## src/rtl/cntr_ud_if.sv

```systemverilog
// Control/status bundle between a controller FSM and the up/down counter.
interface cntr_ud_if #(
    parameter int unsigned WIDTH = 16
);
    logic [WIDTH-1:0] din;
    logic             ld;
    logic             inc;
    logic             dec;
    logic [WIDTH-1:0] step;
    logic             clr_ovf;
    logic [WIDTH-1:0] cnt;
    logic             eqz;
    logic             atmax;
    logic             tc;
    logic             ovf;

    // Controller side: issues strobes, watches count and flags.
    modport master (
        output din, ld, inc, dec, step, clr_ovf,
        input  cnt, eqz, atmax, tc, ovf
    );

    // Counter side.
    modport slave (
        input  din, ld, inc, dec, step, clr_ovf,
        output cnt, eqz, atmax, tc, ovf
    );
endinterface

```

## src/rtl/cntr_ud.sv

```systemverilog
// Loadable up/down counter with programmable step, wrap/saturate arithmetic,
// terminal-count pulse, sticky over/underflow flag and optional auto-reload.
module cntr_ud #(
    parameter int unsigned WIDTH       = 16,
    parameter bit          SAT         = 1'b0,
    parameter bit          AUTO_RELOAD = 1'b0
) (
    input  logic       clk,
    input  logic       rst,
    cntr_ud_if.slave   bus
);
    localparam int unsigned EW = WIDTH + 1;

    logic [WIDTH-1:0] cnt_q, cnt_d;
    logic [WIDTH-1:0] shadow_q, shadow_d;
    logic             tc_q, tc_d;
    logic             ovf_q, ovf_d;

    logic [EW-1:0]    sum_w;
    logic [EW-1:0]    diff_w;
    logic             go_up;
    logic             go_dn;
    logic             step_nz;
    logic             terminal;

    // State registers; reset clears count, shadow and both flags.
    always_ff @(posedge clk) begin
        if (rst) begin
            cnt_q    <= '0;
            shadow_q <= '0;
            tc_q     <= 1'b0;
            ovf_q    <= 1'b0;
        end else begin
            cnt_q    <= cnt_d;
            shadow_q <= shadow_d;
            tc_q     <= tc_d;
            ovf_q    <= ovf_d;
        end
    end

    // Next-state: ld beats inc/dec; inc with dec, or a zero step, holds.
    always_comb begin
        cnt_d    = cnt_q;
        shadow_d = shadow_q;
        tc_d     = 1'b0;
        ovf_d    = ovf_q & ~bus.clr_ovf;
        sum_w    = EW'(cnt_q) + EW'(bus.step);
        diff_w   = EW'(cnt_q) - EW'(bus.step);
        go_up    = bus.inc & ~bus.dec;
        go_dn    = bus.dec & ~bus.inc;
        step_nz  = |bus.step;
        terminal = 1'b0;

        if (bus.ld) begin
            cnt_d    = bus.din;
            shadow_d = bus.din;
        end else if (go_up && step_nz) begin
            cnt_d = sum_w[WIDTH-1:0];
            if (sum_w[WIDTH]) begin
                ovf_d = 1'b1;
                if (SAT) begin
                    cnt_d = '1;
                end
            end
        end else if (go_dn && step_nz) begin
            // Borrow out of the extended subtraction means cnt < step.
            terminal = (cnt_q <= bus.step);
            cnt_d    = diff_w[WIDTH-1:0];
            if (diff_w[WIDTH]) begin
                ovf_d = 1'b1;
                if (SAT) begin
                    cnt_d = '0;
                end
            end
            if (terminal) begin
                tc_d = 1'b1;
                if (AUTO_RELOAD) begin
                    cnt_d = shadow_q;
                end
            end
        end
    end

    // Registered count/flags plus the combinational compare outputs.
    assign bus.cnt   = cnt_q;
    assign bus.tc    = tc_q;
    assign bus.ovf   = ovf_q;
    assign bus.eqz   = (cnt_q == '0);
    assign bus.atmax = (cnt_q == '1);
endmodule
```

## src/flat_wrapper.sv

```systemverilog
// flat-port wrapper written by rule: the top's interface ports become plain ports
module cntr_ud_flat 
#(
    parameter int unsigned WIDTH       = 16,
    parameter bit          SAT         = 1'b0,
    parameter bit          AUTO_RELOAD = 1'b0
)
  (clk, rst, bus_din, bus_ld, bus_inc, bus_dec, bus_step, bus_clr_ovf, bus_cnt, bus_eqz, bus_atmax, bus_tc, bus_ovf);
  cntr_ud_if #(.WIDTH(WIDTH)) bus_i ();
  input  logic clk;
  input  logic rst;
  input wire logic [$bits(bus_i.din)-1:0] bus_din;
  input wire logic [$bits(bus_i.ld)-1:0] bus_ld;
  input wire logic [$bits(bus_i.inc)-1:0] bus_inc;
  input wire logic [$bits(bus_i.dec)-1:0] bus_dec;
  input wire logic [$bits(bus_i.step)-1:0] bus_step;
  input wire logic [$bits(bus_i.clr_ovf)-1:0] bus_clr_ovf;
  output wire logic [$bits(bus_i.cnt)-1:0] bus_cnt;
  output wire logic [$bits(bus_i.eqz)-1:0] bus_eqz;
  output wire logic [$bits(bus_i.atmax)-1:0] bus_atmax;
  output wire logic [$bits(bus_i.tc)-1:0] bus_tc;
  output wire logic [$bits(bus_i.ovf)-1:0] bus_ovf;
  assign bus_i.din = bus_din;
  assign bus_i.ld = bus_ld;
  assign bus_i.inc = bus_inc;
  assign bus_i.dec = bus_dec;
  assign bus_i.step = bus_step;
  assign bus_i.clr_ovf = bus_clr_ovf;
  assign bus_cnt = bus_i.cnt;
  assign bus_eqz = bus_i.eqz;
  assign bus_atmax = bus_i.atmax;
  assign bus_tc = bus_i.tc;
  assign bus_ovf = bus_i.ovf;
  cntr_ud #(.WIDTH(WIDTH), .SAT(SAT), .AUTO_RELOAD(AUTO_RELOAD)) u_core (.clk(clk), .rst(rst), .bus(bus_i));
endmodule
```

## config.mk

```make
export PLATFORM = asap7
export DESIGN_NAME = cntr_ud_flat
export DESIGN_NICKNAME = d
export VERILOG_FILES = /design/src/rtl/cntr_ud_if.sv /design/src/rtl/cntr_ud.sv /design/src/flat_wrapper.sv
export SDC_FILE = /design/constraint.sdc
export NUM_CORES = 1
export LEC_CHECK = 0
export BUFFER_PORTS_ARGS = -buffer_cell BUFx2_ASAP7_75t_R
export CORE_MARGIN = 1
export CORE_UTILIZATION = 38
export CORNER = WC
export CTS_CLUSTER_DIAMETER = 25
export DETAILED_ROUTE_END_ITERATION = 16
export PLACE_DENSITY = 0.61
export SYNTH_ARGS = -nofsm -noshare
export SYNTH_HDL_FRONTEND = slang
export SYNTH_SLANG_ARGS = --single-unit
```

## constraint.sdc

```tcl
# times in ps, capacitances in fF
create_clock -name clk -period 660 [get_ports clk]
set_input_delay 132 -clock clk [delete_from_list [all_inputs] [get_ports clk]]
set_output_delay 132 -clock clk [all_outputs]
set_load 2 [all_outputs]
```

# After elaboration in Yosys (flattened, before gate mapping)
# Index checks and enable logic that the tools add are counted.
# word_totals
rom_bits	0
latchBits	0
mem_count	0
elab_cells	29
reg_bits	18
ram_bits	0
out_inout_bits	20
# classes
n_eq_ne	1
reduce_logical	6
mux	9
shifts	0
bitwise	7
add_sub_neg	2
multipliers	0
n_div	0
order_cmp	1
# ops
op	n
$mux W16	3
$add A16 B16 Y17	1
$sub A16 B16 Y17	1
$eq A16 B16 Y1 const B	1
$le A16 B16 Y1	1
$logic_not A16 Y1	1
$reduce_or A16 Y1	1
$mux W1	6
$not A1 Y1	4
$reduce_or A4 Y1	1
$and A1 B1 Y1	3
$reduce_bool A3 Y1	1
$logic_and A1 B1 Y1	2

# Depth between registers and ports, before layout
# Gate-level depths: netlist (run 1).
# logic_depth
ltp_word	6
mapped_depth	11

# Least setup slack after synthesis (run 1)
# OpenSTA, ideal clock, no wires.
# synth_timing
path_kind	input to register
from	input bus_step[0]
to	register u_core.cnt_q[10], in the netlist u_core.bus.cnt[10]
stages	11
required_ps	631.3
setup_ps	28.7
arrival_ps	612.8
setup_slack_ps	18.5
path_cell_list	BUFx3 NAND2x1 FAx1 MAJx2 MAJx2 OR3x1 AND2x2 OR4x1 OA211x2 XOR2x2 AO21x1
# synth_via
elab_chain_len	4
word_cells_on_any_way	9
classes_between	2 x add/sub; 3 x mux; 4 x reduce/logical
# synth_rtl
item	line	source
start: declaration	flat_wrapper.sv:16	input wire logic [$bits(bus_i.step)-1:0] bus_step;
$sub A16 B16 Y17 or $reduce_or A16 Y1 (tied branches)	cntr_ud.sv:48, cntr_ud.sv:51	
$mux W16 or $logic_and A1 B1 Y1 (tied branches)	cntr_ud.sv:65, cntr_ud.sv:57	
$mux W16	cntr_ud.sv:57	end else if (go_up && step_nz) begin
$mux W16	cntr_ud.sv:54	if (bus.ld) begin
end signal: assignment	cntr_ud.sv:34	cnt_q <= cnt_d;
end: declaration	cntr_ud.sv:14	logic [WIDTH-1:0] cnt_q, cnt_d;
# Several ways; a longest one is shown, not always the timed one. The select of a mux whose other input is x is not followed.
# A chain may end at the register's enable or synchronous reset.

# Worst setup path in the final report (run 1)
# layout_timing
from	register u_core.cnt_q[0], in the netlist u_core.bus.cnt[0]
to	register u_core.cnt_q[8], in the netlist u_core.bus.cnt[8]
# layout_via
elab_chain_len	4
word_cells_on_any_way	5
classes_between	2 x add/sub; 3 x mux
# layout_rtl
item	line	source
$sub A16 B16 Y17	cntr_ud.sv:48	diff_w = EW'(cnt_q) - EW'(bus.step);
$mux W16	cntr_ud.sv:65	end else if (go_dn && step_nz) begin
$mux W16 *	cntr_ud.sv:57	
$mux W16 *	cntr_ud.sv:54	
# Every way passes the cells marked *; elsewhere a longest branch is shown, timed or not. The select of a mux whose other input is x is not followed.

==> results of run 1 <==
## per-layer routing
layer | vias to the layer above | track usage
M5 | 0 | 0.02076
M7 | - | 0
M6 | 0 | 0
M2 | 2223 | 0.2137
M4 | 39 | 0.01412
M1 | 1572 | -
M3 | 291 | 0.1609
## cell type report
class	count	area, sq um	area share
Multi-Input combinational cell	308	35.60	0.6900
Inverter	35	1.531	0.02967
Timing Repair Buffer	89	6.576	0.1274
Tap cell	80	2.333	0.04521
Sequential cell	18	5.249	0.1017
Clock buffer	3	0.3062	0.005934
## flip-flops by register name (all words and copies together) (netlist names)
name            count
u_core.bus.tc       1
u_core.bus.cnt     16
u_core.bus.ovf      1
## cells in the final DEF, fill, tap and decap left out, types with 16 or more instances in the layout
cell      Yosys  layout
OR2x2        20      20
MAJx2        22      22
XNOR2x2      18      18
AND2x2       27      27
DFFHQNx1     18      18
INVx1        35      35
OA21x2       19      19
NOR2x1       16      16
AO21x1       26      26
BUFx2        30      87
OR3x1        18      18
OA211x2      19      19
## kinds of logic (layout without fill, tap and decap cells)
group / Yosys count / in the layout / synth area share
simple gates: 146 / 146 / 0.3038
xor+xnor: 25 / 25 / 0.08742
buf+inv: 78 / 127 / 0.1124
compound gates: 113 / 113 / 0.3107
flops: 18 / 18 / 0.1140
fa+ha+maj: 24 / 24 / 0.07159
## final timing paths
path / cells past startpoint / from / endpoint
max: 11 / u_core.bus.cnt[0]$_SDFFE_PP0P_ / u_core.bus.cnt[8]$_SDFFE_PP0P_
min: 3 / bus_din[14] / u_core.bus.cnt[14]$_SDFFE_PP0P_
max reg2reg: 11 / u_core.bus.cnt[0]$_SDFFE_PP0P_ / u_core.bus.cnt[8]$_SDFFE_PP0P_
min reg2reg: 2 / u_core.bus.ovf$_SDFF_PP0_ / u_core.bus.ovf$_SDFF_PP0_
## tightest hold or removal path, cell delays in order
cell and delay (ps):
BUFx2 25, AOI21x1 17, AOI221x1 19
## power by group
| part | leakage [nW] | total (W) | internal [W] | switching, W |
|---|---|---|---|---|
| Combinational | 508 | 0.0000939 | 0.0000488 | 0.0000446 |
| Clock | 4.95 | 0.0000146 | 0.00000645 | 0.00000818 |
| Sequential | 50.9 | 0.0000354 | 0.0000295 | 0.00000578 |
| Total | 564 | 0.000144 | 0.0000847 | 0.0000586 |
## per-stage QoR
stage	total power [W]	setup WS, ps	cell area (sq um)	util
6_report	0.0001439	28.51	51.60	0.4358
5_1_grt	0.0001488	8.622	51.60	0.4358
4_1_cts	0.0001433	30.78	51.60	0.4358
3_5_place_dp	0.0001294	3.623	51.29	0.4333
3_3_place_gp	0.0001289	7.360	51.29	0.4333
2_1_floorplan	0.0001148	18.48	46.03	-
==> impl_metrics.json, run 1 <==
{
  "top_layer": "M5",
  "synthTopCellsByCount": "INVx1 (35), BUFx2 (30), AND2x2 (27)",
  "fin_setup_tns_ps": 0,
  "ctsHtreeMaxLevel": 1,
  "cts.sinks": 18,
  "relSlewSlack": 0.4532,
  "ctsResizeCount": 0,
  "dieHeight_um": 13.01,
  "outcome": "complete, no violations",
  "vias_per_cell": 7.739,
  "core_area_sq_um": 118.4,
  "cp_max_fo": 6,
  "antenna_left": 0,
  "final_cells": 533,
  "setup_violations": 0,
  "p_per_area_nw_per_um2": 2789,
  "cts.reportedPaths.clkPinSlew_ps": 33,
  "remaining_drc_errors": 0,
  "m3_length_um": 551,
  "required_ps": 718,
  "finalCritPeriodShare": 0.9568,
  "yosys_most_used_dff": "DFFHQNx1",
  "cts_tree": "done",
  "nFillCells": 641,
  "syn_to_final_growth_pct": 12.10,
  "ys_async_sr_fraction": 0,
  "diodes": 0,
  "cp_num_buf_inv": 2,
  "finalHoldViolCount": 0,
  "io_pins": 58,
  "hold_buffers": 0,
  "rsz0062_at_grt": "false",
  "synth_area_leaders": "DFFHQNx1 (11%), MAJx2 (6.3%), XNOR2x2 (6.3%), AND2x2 (5.1%), AO21x1 (4.9%)",
  "wl_per_cell_um": 2.242,
  "drt-total-wl_mm": 1.195,
  "start_util": 0.3888,
  "end_kind": "flop",
  "placedCellCount": 530,
  "path_cells": "INVx1 -> AND2x2 -> FAx1 -> INVx1 -> MAJx2 -> MAJx2 -> AO221x1 -> OA21x2 -> XNOR2x1 -> OR5x1 -> NAND3x1",
  "grt_usage": 0.08423,
  "synth_area_sq_um": 46.03,
  "critical_path_class": "flop to flop",
  "grt_pass1_vias": 3687,
  "cts_made_buffers": 3,
  "finalClockSkew_ps": 4.797,
  "cts_buffer_depth": 2,
  "hpwlAfterDp_um": 978.7,
  "vdd_drop_max_mv": 1.573,
  "synth_top_area_cell": "DFFHQNx1",
  "port_buffers": 57,
  "wl_m2_um": 492,
  "dr.first_iter.drc_count": 87,
  "ys_warn_count": 1,
  "die_area_sq_um": 169.1,
  "grt_overflow": 0,
  "max_freq_mhz": 1584,
  "gp_congestion": 0.5618,
  "vias": 4125,
  "critPathTopFamily": "simple AND/OR/NAND/NOR gates",
  "synth_top_area_frac": 0.1140,
  "ys_seq_area_frac": 0.1140,
  "synth.distinct_cells": 44,
  "grt_max_degree": 24,
  "avgSynthCellArea_sq_um": 0.1139,
  "synth_most_common_cell": "INVx1",
  "ys_ff_latch": 18,
  "worstPathArrival_ps": 690,
  "dr.pass1.iters": 4,
  "worstMarginPinSlew_ps": 175.0,
  "period_needed_ps": 631.5,
  "clk_latency_ps": 76,
  "maxSlewViolCount": 0,
  "post-cts-setup-buffers": 0,
  "leakage_nw": 564.2,
  "ff2ff_setup_slack_ps": 29,
  "maxCapViolations": 0,
  "rows": 40,
  "postSynthCellCount": 404,
  "cts-root-buf": "BUFx4",
  "wl_m4_um": 120,
  "slowest_delay_ps": 114,
  "start_kind": "flop",
  "whs_ps": 97.24,
  "grt_pass1_wl_mm": 1.826,
  "hold_class": "input pin to flop",
  "synth_fp_nets": 444,
  "nNetsFinal": 495,
  "cp_slowest_cell": "DFFHQNx1",
  "drive_gt1_frac": 0.5298,
  "fp.dieW_um": 13.01
}
Note: power is estimated with default switching activity, not from simulation.
==> run 2, diff against run 1 <==
ABC_AREA = 1   (was not set)
ABC_CLOCK_PERIOD_IN_PS = 619   (was not set)
clock period = 619 ps   (was 660 ps; I/O delays follow)
==> impl_metrics.json, run 2 <==
{
  "period_needed_ps": 558.5,
  "finalClockSkew_ps": 4.124,
  "synth_area_leaders": "AOI21x1 (11%), NAND2x1 (11%), DFFHQNx1 (11%), OAI21x1 (11%), NOR2x1 (8.9%)",
  "cts.sinks": 18,
  "grt_pass1_wl_mm": 1.894,
  "min_from": "bus_din[5]",
  "port_buffers": 57,
  "ys_warn_count": 1,
  "ys_ff_latch": 18,
  "wl_m4_um": 120,
  "nNetsFinal": 532,
  "synth_top_area_cell": "AOI21x1",
  "finalCritPeriodShare": 0.9023,
  "synth_top_area_frac": 0.1142,
  "min_to": "u_core.bus.cnt[5]$_SDFFE_PP0P_",
  "remaining_drc_errors": 0,
  "dr.first_iter.drc_count": 48,
  "cpMostUsedCell": "AND5x1",
  "fin_setup_tns_ps": 0,
  "gp_congestion": 0.6059,
  "avgSynthCellArea_sq_um": 0.1073,
  "start_util": 0.3929,
  "synth_area_sq_um": 46.98,
  "io_pins": 58,
  "synth_xor_area_frac": 0.09559,
  "worstMarginPinSlew_ps": 157.2,
  "required_ps": 495,
  "postSynthCellCount": 438,
  "hold_buffers": 0,
  "r2r_start": "u_core.bus.cnt[1]$_SDFFE_PP0P_",
  "synthTopCellsByCount": "NAND2x1 (61), INVx1 (49), NOR2x1 (48)",
  "outcome": "complete, no violations",
  "ys_async_sr_fraction": 0,
  "p_per_area_nw_per_um2": 3044,
  "wl_per_cell_um": 2.112,
  "hold_class": "input pin to flop",
  "grt_overflow": 0,
  "synth_compound_area_frac": 0.3426,
  "ff2ff_setup_slack_ps": 83,
  "maxCapViolations": 0,
  "grtUsagem4": 0.02124,
  "rsz0062_at_grt": "false",
  "maxSlewViolCount": 0,
  "hpwlAfterDp_mm": 1.054,
  "cp_max_fo": 5,
  "dr.pass1.iters": 3,
  "cp_slowest_cell": "DFFHQNx1",
  "grt_max_degree": 19,
  "setup_violations": 0,
  "placedCellCount": 567,
  "cts_buffer_depth": 2,
  "grt_use_m3": 0.1714,
  "m3_length_um": 583,
  "end_kind": "primary output",
  "start_kind": "flop",
  "synth_most_common_cell": "NAND2x1",
  "cts_made_buffers": 3,
  "post-cts-setup-buffers": 0,
  "yosys_most_used_dff": "DFFHQNx1",
  "final_cells": 571,
  "grtUsagem2": 0.1958,
  "vdd_drop_max_mv": 0.9034,
  "leakage_nw": 569.5,
  "slowest_delay_ps": 110,
  "drive_gt1_frac": 0.3401,
  "dieHeight_um": 13.12,
  "grt_usage": 0.08431,
  "ys_seq_area_frac": 0.1117,
  "wl_m2_um": 470,
  "finalHoldViolCount": 0,
  "max_freq_mhz": 1790,
  "synth.distinct_cells": 36,
  "grt-busiest-layer": "M2",
  "ctsHtreeMaxLevel": 1,
  "die_area_sq_um": 172.1,
  "final_common_cell": "BUFx2",
  "critPathTopFamily": "simple AND/OR/NAND/NOR gates",
  "worst_r2r_path_depth": 12,
  "syn_to_final_growth_pct": 11.98,
  "largest_reg_flops": 16,
  "hold_path_depth": 3,
  "antenna_left": 0,
  "cts-root-buf": "BUFx4",
  "synth_fa_ha_area_frac": 0.01986,
  "worst_slack_ps": 60.48,
  "yosys.area_share.simple": 0.3265,
  "diodes": 0,
  "place_ws_ps": 30.05,
  "path_cells": "INVx2 -> AND4x1 -> AND5x1 -> AND5x1 -> BUFx2",
  "cts.reportedPaths.clkPinSlew_ps": 32,
  "r2r_end": "u_core.bus.cnt[6]$_SDFFE_PP0P_",
  "relSlewSlack": 0.5089,
  "cp_num_buf_inv": 2,
  "synth_fp_nets": 478,
  "clk_latency_ps": 74,
  "vias_per_cell": 6.956,
  "rows": 40,
  "cts_tree": "done",
  "core_area_sq_um": 119.6,
  "synth_comb_area_leader": "compound AO/OA/AOI/OAI gates",
  "critical_path_class": "flop to primary output",
  "drt-total-wl_mm": 1.206,
  "grt_pass1_vias": 3730,
  "final_cell_mix": "BUFx2 (64), NAND2x1 (61), INVx1 (49)",
  "ctsResizeCount": 0,
  "vias": 3972,
  "fp.dieW_um": 13.12,
  "worstPathArrival_ps": 435
}
==> run 2: cell types whose count changed in the layout (fill, tap and decap cells not counted), moves of 12 or more <==
cell / before / now
OA211x2: 19 / 1
OR2x2: 20 / 2
NOR2x1: 16 / 48
AOI21x1: 2 / 46
OR3x1: 18 / 5
XOR2x2: 6 / 20
NAND2x1: 7 / 61
INVx1: 35 / 49
OR4x1: 14 / 2
BUFx2: 87 / 64
INVx2: 0 / 13
OAI21x1: 6 / 43
MAJx2: 22 / 4
==> run 2: final cells by class <==
class | instances | area (sq um)
multi-input cells | 341 | 36.86
inverters | 62 | 2.901
fillers | 663 | 66.95
clock buffers | 4 | 0.4228
flip-flops and latches | 18 | 5.249
well taps | 80 | 2.333
repair buffers | 66 | 4.841
==> run 2: report_power, final <==
part           internal [W]   total, W  leakage, nW  switching, W
logic             0.0000444   0.000106          512     0.0000609
clock network    0.00000913  0.0000176         6.84    0.00000847
registers         0.0000311  0.0000367         50.7    0.00000558
total             0.0000846   0.000160          570     0.0000749
==> run 2: layer usage <==
metal / vias up / share of wire
M5: 0 / 0.026
M4: 37 / 0.10
M2: 2137 / 0.39
M3: 257 / 0.48
M1: 1541 / -
M6: 0 / 0
M7: - / 0
==> run 2: how the worst max path moves through the flow <==
stage,start,end,depth (start not counted)
3_5_place_dp,bus_step[4],u_core.bus.cnt[13]$_SDFFE_PP0P_,12
6_report,u_core.bus.cnt[12]$_SDFFE_PP0P_,bus_atmax,5
2_1_floorplan,u_core.bus.cnt[1]$_SDFFE_PP0P_,u_core.bus.ovf$_SDFF_PP0_,11
3_3_place_gp,bus_step[4],u_core.bus.cnt[13]$_SDFFE_PP0P_,12
4_1_cts,u_core.bus.cnt[11]$_SDFFE_PP0P_,bus_atmax,5
5_1_grt,u_core.bus.cnt[11]$_SDFFE_PP0P_,bus_atmax,5
==> run 2: worst min-delay path, stage by stage <==
cell,delay [ps]
BUFx2,25
OAI22x1,18
AOI21x1,14
==> run 2: cells by family after synthesis <==
group | Yosys count
simple gates | 162
compound gates | 145
buf+inv | 79
xor+xnor | 28
flops | 18
fa+ha+maj | 6
==> run 2: stage by stage <==
step	hold WS [ps]	utilization	cell area [sq um]	power, W
finish	84.20	0.4400	52.60	0.0001601
global route	83.29	0.4400	52.60	0.0001669
CTS	83.28	0.4400	52.60	0.0001604
detailed placement	105.7	0.4365	52.18	0.0001431
global placement	105.6	0.4365	52.18	0.0001430
floorplan	98.93	-	46.98	0.0001259
==> run 3, diff against run 2 <==
ABC_CLOCK_PERIOD_IN_PS = not set   (was 619)
PLACE_DENSITY = 0.69   (was 0.61)
clock period = 620 ps   (was 619 ps; I/O delays follow)
==> impl_metrics.json, run 3 (same netlist as run 2, synthesis figures left out) <==
{
  "cts_buffer_depth": 2,
  "cp_slowest_cell": "DFFHQNx1",
  "finalHoldViolCount": 0,
  "drt-total-wl_mm": 1.130,
  "start_util": 0.3929,
  "die_area_sq_um": 172.1,
  "finish.utilization": 0.4373,
  "stdcell_area_sq_um": 52.28,
  "slowest_delay_ps": 115,
  "cts_made_buffers": 3,
  "critical_path_class": "flop to primary output",
  "cts.sinks": 18,
  "hpwlAfterDp_um": 995.7,
  "worstPathArrival_ps": 437,
  "cts-root-buf": "BUFx4",
  "syn_to_final_growth_pct": 11.30,
  "diodes": 0,
  "hold_class": "input pin to flop",
  "p_per_area_nw_per_um2": 2991,
  "grt_pass1_vias": 3586,
  "cts_tree": "done",
  "setup_violations": 0,
  "final_cell_mix": "BUFx2 (62), NAND2x1 (61), INVx1 (49)",
  "core_area_sq_um": 119.6,
  "dieHeight_um": 13.12,
  "drive_gt1_frac": 0.3347,
  "antenna_left": 0,
  "period_needed_ps": 560.5,
  "vias": 3861,
  "start_kind": "flop",
  "nNetsFinal": 529,
  "grt_usage": 0.07837,
  "wl_per_cell_um": 1.993,
  "cp_max_fo": 5,
  "ctsResizeCount": 0,
  "vias_per_cell": 6.810,
  "largest_reg_flops": 16,
  "place_area_sq_um": 51.98,
  "worstMarginPinSlew_ps": 180.8,
  "fin_setup_tns_ps": 0,
  "remaining_drc_errors": 0,
  "io_pins": 58,
  "vdd_drop_max_mv": 0.9216,
  "leakage_nw": 564.2,
  "clk_latency_ps": 72,
  "max_freq_mhz": 1784,
  "maxCapViolations": 0,
  "required_ps": 496,
  "final_common_cell": "BUFx2",
  "cpMostUsedCell": "AND5x1",
  "port_buffers": 57,
  "cts.reportedPaths.clkPinSlew_ps": 31,
  "post-cts-setup-buffers": 0,
  "grt_max_degree": 27,
  "end_kind": "primary output",
  "gp_congestion": 0.6038,
  "whs_ps": 85.14,
  "path_cells": "INVx2 -> AND4x1 -> AND5x1 -> AND5x1 -> BUFx2",
  "rows": 40,
  "grt_overflow": 0,
  "outcome": "complete, no violations",
  "dr.first_iter.drc_count": 38,
  "dr.pass1.iters": 4,
  "relSlewSlack": 0.4349,
  "finalClockSkew_ps": 2.221,
  "maxSlewViolCount": 0,
  "ctsHtreeMaxLevel": 1,
  "fp.dieW_um": 13.12,
  "rsz0062_at_grt": "false",
  "grt_pass1_wl_mm": 1.800,
  "hold_buffers": 0,
  "finalCritPeriodShare": 0.9041
}
-- run 3: cell types whose count changed in the layout (fill, tap and decap cells not counted) --
cell,delta
BUFx2,-2
BUFx3,-2
BUFx4f,-1
BUFx5,+1
-- run 3: path summary, 6_finish.rpt --
check	startpoint	end	slack, ps	cells after the start
setup / recovery	u_core.bus.cnt[10]$_SDFFE_PP0P_	bus_atmax	59	5
hold / removal	bus_clr_ovf	u_core.bus.ovf$_SDFF_PP0_	85	3
setup reg to reg	u_core.bus.cnt[1]$_SDFFE_PP0P_	u_core.bus.ovf$_SDFF_PP0_	81	11
hold reg to reg	u_core.bus.ovf$_SDFF_PP0_	u_core.bus.ovf$_SDFF_PP0_	103	2
-- run 3: worst max-delay path: cells and delay by family, from the launching register on --
kind,cells,cell delay (ps)
and+or+nand+nor,3,174
DFF,1,115
buffers and inverters,2,75
-- run 3: final cells by class --
class,count,area [sq um]
fill,632,67.27
multi-input combinational,341,36.86
sequential,18,5.249
timing repair buffer,63,4.636
inverter,62,2.901
tap,80,2.333
clock buffer,3,0.3062
-- run 3: layer usage --
| layer | wire, um | vias to the layer above | GRT usage |
|---|---|---|---|
| M3 | 559 | 254 | 0.1672 |
| M5 | 30 | 0 | 0.01468 |
| M4 | 116 | 42 | 0.01220 |
| M7 | 0 | - | 0 |
| M2 | 424 | 2031 | 0.1821 |
| M1 | - | 1534 | - |
| M6 | 0 | 0 | 0 |
-- run 3: through the flow --
| step | worst slack (ps) | instances | power [W] |
|---|---|---|---|
| floorplan | 114.8 | 438 | 0.0001257 |
| global placement | 27.82 | 564 | 0.0001416 |
| detailed placement | 20.28 | 564 | 0.0001417 |
| CTS | 61.54 | 567 | 0.0001560 |
| global route | 51.65 | 567 | 0.0001623 |
| finish | 59.46 | 567 | 0.0001564 |
-- run 3: where the power goes --
group,switching [W],total (W),leakage (nW),internal [W]
Combinational,0.0000605,0.000105,509,0.0000442
Sequential,0.00000541,0.0000365,50.7,0.0000310
Clock,0.00000780,0.0000146,4.95,0.00000685
Total,0.0000737,0.000156,564,0.0000821
